$ cat src/rtl/credit_rx_port.sv
// credit_rx_port
//   Receive end of the PE-to-router credit link. Incoming flits are buffered
//   in a DEPTH-entry FIFO and presented first-word-fall-through to the
//   crossbar. Every flit the crossbar consumes returns one registered credit
//   pulse on co, so a sender that starts with DEPTH credits can never overrun
//   the buffer.
//
// Ports:
//   clk          clock, all state changes on the rising edge
//   RST          synchronous active-high reset
//   datain       flit from sender
//   in_valid     datain carries a flit this cycle
//   dataout      head flit, forced to zero while empty
//   out_valid    FIFO non-empty
//   out_ready    crossbar consumes the head flit this cycle
//   co           credit return pulse, one cycle per consumed flit
//   occupancy    number of stored flits, 0..DEPTH
//   overflow_err sticky: flit arrived while full with no simultaneous pop
module credit_rx_port #(
  parameter int DATA_W = 20,
  parameter int DEPTH  = 4,
  parameter int PTR_W  = 2,
  parameter int CNT_W  = 3
) (
  input  logic              clk,
  input  logic              RST,
  input  logic [DATA_W-1:0] datain,
  input  logic              in_valid,
  output logic [DATA_W-1:0] dataout,
  output logic              out_valid,
  input  logic              out_ready,
  output logic              co,
  output logic [CNT_W-1:0]  occupancy,
  output logic              overflow_err
);

  logic [DATA_W-1:0] mem [DEPTH];
  logic [PTR_W-1:0]  wr_ptr;
  logic [PTR_W-1:0]  rd_ptr;
  logic [CNT_W-1:0]  count;
  logic              full;
  logic              pop;
  logic              push;

  assign full = (count == CNT_W'(DEPTH));
  assign pop  = out_valid & out_ready;
  // A pop in the same edge frees a slot, so a full FIFO may still accept.
  assign push = in_valid & (~full | pop);

  assign out_valid = (count != '0);
  assign dataout   = out_valid ? mem[rd_ptr] : '0;
  assign occupancy = count;

  // Storage needs no reset: reads are masked while empty.
  always_ff @(posedge clk) begin
    if (!RST && push) begin
      mem[wr_ptr] <= datain;
    end
  end

  always_ff @(posedge clk) begin
    if (RST) begin
      wr_ptr       <= '0;
      rd_ptr       <= '0;
      count        <= '0;
      co           <= 1'b0;
      overflow_err <= 1'b0;
    end else begin
      if (push) begin
        wr_ptr <= (wr_ptr == PTR_W'(DEPTH - 1)) ? '0 : wr_ptr + 1'b1;
      end
      if (pop) begin
        rd_ptr <= (rd_ptr == PTR_W'(DEPTH - 1)) ? '0 : rd_ptr + 1'b1;
      end
      unique case ({push, pop})
        2'b10:   count <= count + 1'b1;
        2'b01:   count <= count - 1'b1;
        default: count <= count;
      endcase
      co <= pop;
      if (in_valid && full && !pop) begin
        overflow_err <= 1'b1;
      end
    end
  end

endmodule
$ cat config.mk
export PLATFORM = asap7
export DESIGN_NAME = credit_rx_port
export DESIGN_NICKNAME = d
export VERILOG_FILES = /design/src/rtl/credit_rx_port.sv
export SDC_FILE = /design/constraint.sdc
export NUM_CORES = 1
export LEC_CHECK = 0
export CORE_MARGIN = 1.5
export CORE_UTILIZATION = 36
export CORNER = BC
export CTS_CLUSTER_SIZE = 30
export DETAILED_ROUTE_END_ITERATION = 8
export DONT_BUFFER_PORTS = 1
export GPL_ROUTABILITY_DRIVEN = 0
export PLACE_DENSITY = 0.54
export SETUP_SLACK_MARGIN = 50.0
export SLEW_MARGIN = 10
export SYNTH_ARGS = -nofsm -noshare
export SYNTH_HDL_FRONTEND = slang
export SYNTH_SLANG_ARGS = --single-unit
$ cat constraint.sdc
# times in ps, capacitances in fF
create_clock -name clk -period 200 [get_ports clk]
set_input_delay 30 -clock clk [delete_from_list [all_inputs] [get_ports clk]]
set_output_delay 30 -clock clk [all_outputs]
set_load 1 [all_outputs]
==> results.txt, run 1 <==
placed inst area: 66.41 um^2
CP Buf/Inv Count: 2
global-route wire length before repair: 2559 um
Synth area leaders: DFFHQNx1 41%, OA211x2 7.6%, OA21x2 7.3%
Pre-antenna DRT Iters: 3
Min-Delay Startpoint: datain[5]
number of max-cap violations: 0
crit-path cells: BUFx12f > BUFx4f > OA211x2 > OA21x2
WL M2: 700 um
largest net degree at the start of global routing: 47
height of the die: 16.37 um
reg2reg end: mem[1][5]
worst hold stages: 2
worst hold path class: input port to flop
die area: 268.0 um^2
CP peak stage delay: 48 ps
static leakage: 58.48 nW
Slowest-stage cell, CP: DFFHQNx2
chip width: 16.37 um
Initial Util: 0.3647
vias per cell: 7.113
worst vdd rail ir drop: 6.044 mV
clock buffer depth: 2
R2R cell count: 7
Final period util: 1.100
Layout area overhead: 27.21%
syn_nets: 560
FMAX: 4544 MHz
clock latency at the later pin of the worst-skew pair: 49 ps
dpl hpwl: 941.2 um
critical path class: flop to output pin
WL M4: 185 um
TritonCTS buffer count: 9
Slew headroom: 0.7201
port bufs: 0
vias in the first global route: 4516
wire length on M3: 861 um
Sinks on Clock Net: 91
final setup fails: 20
WP data arrival: 190 ps
skew final: 3.778 ps
crit path to: dataout[3]
RSZ-0062 raised after global routing: true
Final Net Count: 644
run status: finished with violations
synthesized flop and latch total: 91
Final ANT Viol Nets: 0
final worst slack: -20.07 ps
initial DRC count: 72
clk root buf: BUFx4
Core Region: 176.5 um^2
post-synth top area cell: DFFHQNx1
GRT Util Overall: 0.07794
stages on the worst setup path: 4
PwrDens: 27060 nW/um^2
# diodes: 0
total grt overflow: 0
Worst Tran Pin Value: 89.57 ps
Fin Hold WS: 2.151 ps
post-synthesis sequential area ratio: 0.4123
level count of the clock H-tree: 3
asr flop ratio synth: 0
post-route cell area: 81.87 um^2
CP required: 170 ps
max-slew violations: 0
CP delay by family, top: flip-flops
crit-path max FO: 17
vias: 5143
worst r2r src: occupancy[2]
min Tclk post-route: 220.1 ps
Ports: 50
flop2flop setup slack: 2 ps
Clock Pin Slew Worst Setup and Hold Paths: 21 ps
share of layout cells above drive strength 1: 0.4528
Main synth FF type: DFFHQNx1
Startpoint Class: flop
Placement Rows: 49
Mapped Cells: 536
wire per inst: 2.512 um
number of distinct library cells after synthesis: 26
drc violations: 0
Hold Fails Final Rpt: 0
failing checks: negative setup slack
Yosys top cell area share: 0.4123
Post-Route WL: 1816 um
Post-Syn Area: 64.36 um^2
CTS tree: built
syn_area_per_cell: 0.1201 um^2
warnings from Yosys: 1
CP endpoint kind: output pin
## state kept, by name, summed over array words and instances (netlist names), named ones only
| register | count |
|---|---|
| overflow_err | 1 |
| rd_ptr | 2 |
| wr_ptr | 2 |
| occupancy | 3 |
| co | 1 |
| mem | 80 |
## through the flow
| stage | TNS, ps | setup WS (ps) | instances | total power [mW] | util |
|---|---|---|---|---|---|
| 3_5_place_dp | 0 | 20.10 | 607 | 1.697 | 0.3764 |
| 6_report | -352.4 | -20.07 | 723 | 2.215 | 0.4639 |
| 3_3_place_gp | 0 | 20.69 | 607 | 1.694 | 0.3764 |
| 2_1_floorplan | 0 | 37.16 | 536 | 1.656 | - |
| 4_1_cts | -291.9 | -17.31 | 702 | 2.195 | 0.4426 |
| 5_1_grt | -451.4 | -24.37 | 723 | 2.276 | 0.4639 |
## cells in the mapped netlist, types with 5 or more instances
cell	instances
AND2x2	5
OA211x2	42
BUFx6f	5
AO21x2	10
AO21x1	51
NOR2x1	23
DFFHQNx1	91
OR4x1	21
BUFx2	28
INVx1	93
AND3x1	47
OA21x2	46
BUFx3	9
NAND2x1	45
## worst min path at each step
| stage | slack [ps] | to |
|---|---|---|
| detailed placement | 31 | co |
| CTS | 0.4 | occupancy[1] |
| floorplan | 34 | mem[2][0] |
| finish | 2 | mem[3][5] |
| global route | 0.2 | mem[3][19] |
| global placement | 31 | co |
## cell families after synthesis
| group | count (synthesis) | synth area share |
|---|---|---|
| AOI/OAI and AO/OA | 153 | 0.2438 |
| buffers and inverters | 138 | 0.1239 |
| DFF | 91 | 0.4123 |
| and+or+nand+nor | 151 | 0.2125 |
| xor gates and xnor gates | 3 | 0.007476 |
## layer usage
| metal | global-route usage | part of all wire | up-vias |
|---|---|---|---|
| M7 | 0 | 0 | - |
| M3 | 0.1530 | 0.47 | 335 |
| M5 | 0.02695 | 0.037 | 0 |
| M4 | 0.01853 | 0.10 | 54 |
| M2 | 0.1812 | 0.39 | 2800 |
| M6 | 0 | 0 | 0 |
| M1 | - | - | 1954 |
## power breakdown
part | switching, mW | internal [mW] | total, mW
Sequential | 0.135 | 0.990 | 1.13
Clock | 0.231 | 0.218 | 0.449
Combinational | 0.263 | 0.378 | 0.641
## area by class of cell
type	instances	area (um^2)
Clock buffer	16	1.837
Fill cell	888	94.60
Inverter	93	4.228
Multi-Input combinational cell	316	33.40
Sequential cell	91	26.61
Tap cell	98	2.858
Timing Repair Buffer	109	12.93
## repair_timing
action | in CTS | in global routing
setup endpoints to repair | 108 | 110
endpoints found under the hold margin | 66 | 2
cloned | 15 | 10
setup buffers | 20 | 9
hold buffers | 44 | 2
gates resized for setup | 74 | 33
pin swaps | 70 | 41
## cell usage in the layout, fill, tap and decap left out, drive strengths merged, types with 5 or more instances in the layout
master	count
BUF	125
INV	93
DFFHQN	91
AO21	61
AND3	51
NAND2	49
OA21	46
OA211	42
NOR2	23
OR4	21
AND2	5
(Power assumes the default switching activity.)
==> run 2, diff against run 1 <==
Settings changed: SETUP_SLACK_MARGIN 50.0 to 2.0.
==> run 2 against run 1 <==
The flow still finishes with violations (negative setup slack); total power is 5.3% lower; first-iteration DRC count increased by 6.9%; sequential share of layout area increased by 4.2 points; setup slack better by 5.6 ps; cell count decreased by 4.6%; largest cell class unchanged; largest power group unchanged.
==> results.txt, run 2 (synthesis results as in run 1) <==
placed inst area: 65.54 um^2 (was 66.41 um^2)
Final period util: 1.073 (was 1.100)
Placement Rows: 49 (unchanged)
Core Region: 176.5 um^2 (unchanged)
vias in the first global route: 4229 (was 4516)
Sinks on Clock Net: 91 (unchanged)
Fillers: 898 (was 888)
Ports: 50 (unchanged)
chip width: 16.37 um (unchanged)
Multi-input gate area: 29.85 um^2 (was 33.40 um^2)
flop2flop setup slack: 6 ps (was 2 ps)
initial DRC count: 77 (was 72)
dpl cells: 611 (was 607)
number of max-cap violations: 0 (unchanged)
Post-Route WL: 1517 um (was 1816 um)
drc violations: 0 (unchanged)
final worst slack: -14.51 ps (was -20.07 ps)
clock buffer depth: 2 (unchanged)
post-route cell area: 72.30 um^2 (was 81.87 um^2)
wire per inst: 2.199 um (was 2.512 um)
Layout area overhead: 12.35% (was 27.21%)
FMAX: 4662 MHz (was 4544 MHz)
worst hold path class: input port to flop (unchanged)
TritonCTS buffer count: 9 (unchanged)
CP endpoint kind: output pin (unchanged)
clock latency at the later pin of the worst-skew pair: 49 ps (about the same)
Slowest-stage cell, CP: DFFHQNx2 (unchanged)
non-filler instance count after layout: 690 (was 723)
Hold Fails Final Rpt: 0 (unchanged)
GRT Util Overall: 0.06944 (was 0.07794)
Clock Pin Slew Worst Setup and Hold Paths: 20 ps (was 21 ps)
die area: 268.0 um^2 (unchanged)
RSZ-0062 raised after global routing: true (unchanged)
CTS tree: built (unchanged)
most common cell after layout, fill and taps aside: INVx1 (unchanged)
port bufs: 0 (unchanged)
clk root buf: BUFx4 (unchanged)
Startpoint Class: flop (unchanged)
most frequent cells in the layout: 92 x INVx1, 90 x DFFHQNx1, 60 x BUFx2, 51 x AO21x1, 47 x AND3x1 (was 88 x INVx1, 86 x DFFHQNx1, 51 x AO21x1, 49 x BUFx2, 47 x AND3x1)
# diodes: 0 (unchanged)
height of the die: 16.37 um (unchanged)
Worst Tran Pin Value: 70.08 ps (was 89.57 ps)
Final Total Pwr: 2.097 mW (was 2.215 mW)
vias per cell: 6.801 (was 7.113)
Final ANT Viol Nets: 0 (unchanged)
crit-path cells: BUFx4f > BUFx6f > NAND2x1 > OA211x2 > OA21x2 (was BUFx12f > BUFx4f > OA211x2 > OA21x2)
max-slew violations: 0 (unchanged)
Pre-antenna DRT Iters: 4 (was 3)
skew final: 3.686 ps (was 3.778 ps)
worst vdd rail ir drop: 5.386 mV (was 6.044 mV)
WP data arrival: 185 ps (was 190 ps)
global-route wire length before repair: 2281 um (was 2559 um)
Initial Util: 0.3647 (unchanged)
dpl hpwl: 957.8 um (was 941.2 um)
largest net degree at the start of global routing: 23 (was 47)
failing checks: negative setup slack (unchanged)
Final Net Count: 612 (was 644)
share of layout cells above drive strength 1: 0.3632 (was 0.4528)
crit-path max FO: 9 (was 17)
max reg flops: 80 (unchanged)
run status: finished with violations (unchanged)
Fin Hold WS: 2.061 ps (was 2.151 ps)
Reg area: 26.55 um^2 (was 26.61 um^2)
total grt overflow: 0 (unchanged)
critical path class: flop to output pin (unchanged)
Util after Layout: 0.4097 (was 0.4639)
min Tclk post-route: 214.5 ps (was 220.1 ps)
level count of the clock H-tree: 3 (unchanged)
Top reg by flops: mem (unchanged)
CP required: 170 ps (about the same)
static leakage: 45.65 nW (was 58.48 nW)
CP peak stage delay: 47 ps (was 48 ps)
vias: 4693 (was 5143)
Slew headroom: 0.7810 (was 0.7201)
final setup fails: 20 (unchanged)
PwrDens: 29000 nW/um^2 (was 27060 nW/um^2)
-- run 2: where the power goes --
part | internal (mW) | total [mW] | switching (mW)
clock | 0.150 | 0.380 | 0.231
sequential | 0.990 | 1.10 | 0.110
combinational | 0.365 | 0.616 | 0.252
total | 1.50 | 2.10 | 0.593
-- run 2: timing repair --
item | 4_1_cts | 5_1_grt
hold endpoints to repair | 66 | 8
gates cloned | 2 | 0
setup buffers | 5 | 0
setup endpoints to repair | 20 | 20
resized for setup | 11 | 1
hold buffers | 49 | 8
-- run 2: layout make-up --
cell class,count,share of cell area
Multi-Input combinational cell,307,0.4128
Sequential cell,91,0.3672
Timing Repair Buffer,86,0.1041
Inverter,93,0.05646
Tap cell,98,0.03952
Clock buffer,13,0.01795
Clock inverter,2,0.002017
-- run 2: final timing paths --
check / startpoint / endpoint / cells after the start
worst max-delay path: flop / dataout[3] / 5
worst min-delay path: out_ready / occupancy[2] / 3
worst max register to register: wr_ptr[1] / mem[2][14] / 6
worst min register to register: mem[3][0] / mem[3][0] / 2
-- run 2: per-stage QoR --
stage | worst slack (ps) | setup TNS (ps)
4_1_cts | -15.42 | -281.5
2_1_floorplan | 34.02 | 0
3_5_place_dp | 17.72 | 0
6_report | -14.51 | -259.8
5_1_grt | -22.36 | -412.5
3_3_place_gp | 21.38 | 0
-- run 2: critical path: cells and delay by family, from the launching register on --
kind                   cells  cell delay [ps]
AO/OA/AOI/OAI              2               44
flip-flops                 1               47
buffers and inverters      2               35
AND/OR/NAND/NOR            1                6
-- run 2: routing by layer --
| metal | part of all wire | global-route usage | routed length (um) | vias up |
|---|---|---|---|---|
| M1 | - | - | - | 1872 |
| M2 | 0.40 | 0.1563 | 613 | 2543 |
| M3 | 0.47 | 0.1348 | 720 | 223 |
| M4 | 0.082 | 0.02427 | 124 | 55 |
| M5 | 0.039 | 0.02376 | 59 | 0 |
| M6 | 0 | 0 | 0 | 0 |
| M7 | 0 | 0 | 0 | - |
==> run 3, diff against run 2 <==
Settings changed: MAX_ROUTING_LAYER set to M5.
==> run 3 against run 2 <==
The run still ends with negative setup slack unresolved; sequential share of layout area fell by 0.42 points; design area rose by 1.2%; hold slack got worse by 0.28 ps; global-route usage rose by 1.9 points; total power rose by 4.2%; largest cell class unchanged; highest routed layer unchanged.
==> results.txt, run 3 (synthesis results as in run 1) <==
run status: finished with violations (unchanged)
failing checks: negative setup slack (unchanged)
# diodes: 0 (unchanged)
WP data arrival: 186 ps (was 185 ps)
vias per cell: 6.616 (was 6.801)
Top reg by flops: mem (unchanged)
crit-path max FO: 14 (was 9)
RSZ-0062 raised after global routing: true (unchanged)
final worst slack: -16.30 ps (was -14.51 ps)
Hold Fails Final Rpt: 0 (unchanged)
number of max-cap violations: 0 (unchanged)
static leakage: 46.42 nW (was 45.65 nW)
worst hold path class: input port to flop (unchanged)
vias: 4598 (was 4693)
Min-Delay Startpoint: out_ready (unchanged)
FMAX: 4623 MHz (was 4662 MHz)
CTS tree: built (unchanged)
most frequent cells in the layout: 92 x INVx1, 90 x DFFHQNx1, 66 x BUFx2, 51 x AO21x1, 47 x AND3x1 (was 92 x INVx1, 90 x DFFHQNx1, 60 x BUFx2, 51 x AO21x1, 47 x AND3x1)
drc violations: 0 (unchanged)
Slew headroom: 0.7676 (was 0.7810)
PwrDens: 29870 nW/um^2 (was 29000 nW/um^2)
Final Total Pwr: 2.185 mW (was 2.097 mW)
Startpoint Class: flop (unchanged)
Final period util: 1.081 (was 1.073)
non-filler instance count after layout: 695 (was 690)
Core Region: 176.5 um^2 (unchanged)
initial DRC count: 101 (was 77)
wire per inst: 2.142 um (was 2.199 um)
final setup fails: 20 (unchanged)
GRT Util Overall: 0.08864 (was 0.06944)
skew final: 3.615 ps (was 3.686 ps)
Final Net Count: 617 (was 612)
Ports: 50 (unchanged)
hold endpoint: occupancy[2] (unchanged)
share of layout cells above drive strength 1: 0.3685 (was 0.3632)
Reg area: 26.55 um^2 (unchanged)
height of the die: 16.37 um (unchanged)
reg2reg end: mem[2][10] (was mem[2][14])
CP endpoint kind: output pin (unchanged)
Worst Tran Pin Value: 74.38 ps (was 70.08 ps)
Final ANT Viol Nets: 0 (unchanged)
Sinks on Clock Net: 91 (unchanged)
level count of the clock H-tree: 3 (unchanged)
Pre-antenna DRT Iters: 4 (unchanged)
Clock Pin Slew Worst Setup and Hold Paths: 20 ps (about the same)
chip width: 16.37 um (unchanged)
TritonCTS buffer count: 9 (unchanged)
worst r2r src: wr_ptr[1] (unchanged)
max reg flops: 80 (unchanged)
clock buffer depth: 2 (unchanged)
die area: 268.0 um^2 (unchanged)
Post-Route WL: 1489 um (was 1517 um)
Multi-input gate area: 29.85 um^2 (unchanged)
largest net degree at the start of global routing: 23 (unchanged)
CP required: 170 ps (about the same)
Layout area overhead: 13.66% (was 12.35%)
worst vdd rail ir drop: 5.427 mV (was 5.386 mV)
Fin Hold WS: 1.778 ps (was 2.061 ps)
clock latency at the later pin of the worst-skew pair: 49 ps (about the same)
dpl cells: 611 (unchanged)
max-slew violations: 0 (unchanged)
total grt overflow: 0 (unchanged)
port bufs: 0 (unchanged)
R2R cell count: 6 (unchanged)
Fillers: 913 (was 898)
min Tclk post-route: 216.3 ps (was 214.5 ps)
Initial Util: 0.3647 (unchanged)
dpl hpwl: 946.1 um (was 957.8 um)
most common cell after layout, fill and taps aside: INVx1 (unchanged)
clk root buf: BUFx4 (unchanged)
vias in the first global route: 4224 (was 4229)
worst hold stages: 3 (unchanged)
Placement Rows: 49 (unchanged)
flop2flop setup slack: 11 ps (was 6 ps)
critical path class: flop to output pin (unchanged)
global-route wire length before repair: 2248 um (was 2281 um)
## run 3: routing by layer
metal | vias up | global-route usage | wire length [um]
M3 | 234 | 0.1373 | 716
M4 | 51 | 0.02560 | 131
M5 | 0 | 0.01827 | 46
M7 | - | - | 0
M2 | 2431 | 0.1504 | 595
M1 | 1882 | - | -
M6 | 0 | - | 0
## run 3: what timing repair did
item                                   in CTS  in global routing
setup buffers                               4                  1
gates resized for setup                    11                  1
endpoints found under the hold margin      66                 16
setup endpoints to repair                  20                 20
gates cloned                                2                  0
hold buffers                               46                 16
## run 3: area by class of cell
type                       count  area share
tap                           98     0.03907
clock buffer                  15     0.02631
inverter                      93     0.05581
sequential                    91      0.3630
timing repair buffer          91      0.1078
multi-input combinational    307      0.4080
## run 3: worst max path at each step
| stage | start | to | slack, ps | cells past startpoint |
|---|---|---|---|---|
| 2_1_floorplan | occupancy[2] | mem[3][0] | 34 | 6 |
| 3_3_place_gp | wr_ptr[1] | mem[1][5] | 21 | 3 |
| 4_1_cts | flop | dataout[17] | -15 | 5 |
| 5_1_grt | flop | dataout[12] | -22 | 5 |
| 6_report | flop | dataout[17] | -16 | 5 |
| 3_5_place_dp | wr_ptr[1] | mem[1][14] | 18 | 3 |
## run 3: report_power, final
| group | total (mW) | leakage, nW | switching, mW | internal [mW] |
|---|---|---|---|---|
| Clock | 0.466 | 1.59 | 0.228 | 0.239 |
| Combinational | 0.618 | 30.5 | 0.251 | 0.367 |
| Sequential | 1.10 | 14.3 | 0.111 | 0.990 |
## run 3: through the flow
stage	utilization	cell area [um^2]	setup TNS (ps)	setup slack, ps
5_1_grt	0.4145	73.15	-406.2	-22.26
6_report	0.4145	73.15	-267.1	-16.30
4_1_cts	0.4073	71.86	-266.8	-14.53
3_5_place_dp	0.3714	65.54	0	18.16
2_1_floorplan	-	64.36	0	34.02
3_3_place_gp	0.3714	65.54	0	21.13
## run 3: worst max-delay path: stages, from the launching register on
cell and delay [ps]:
DFFHQNx2 47, BUFx6f 18, BUFx12f 16, NAND2x1 7, OA211x2 25, OA21x2 20
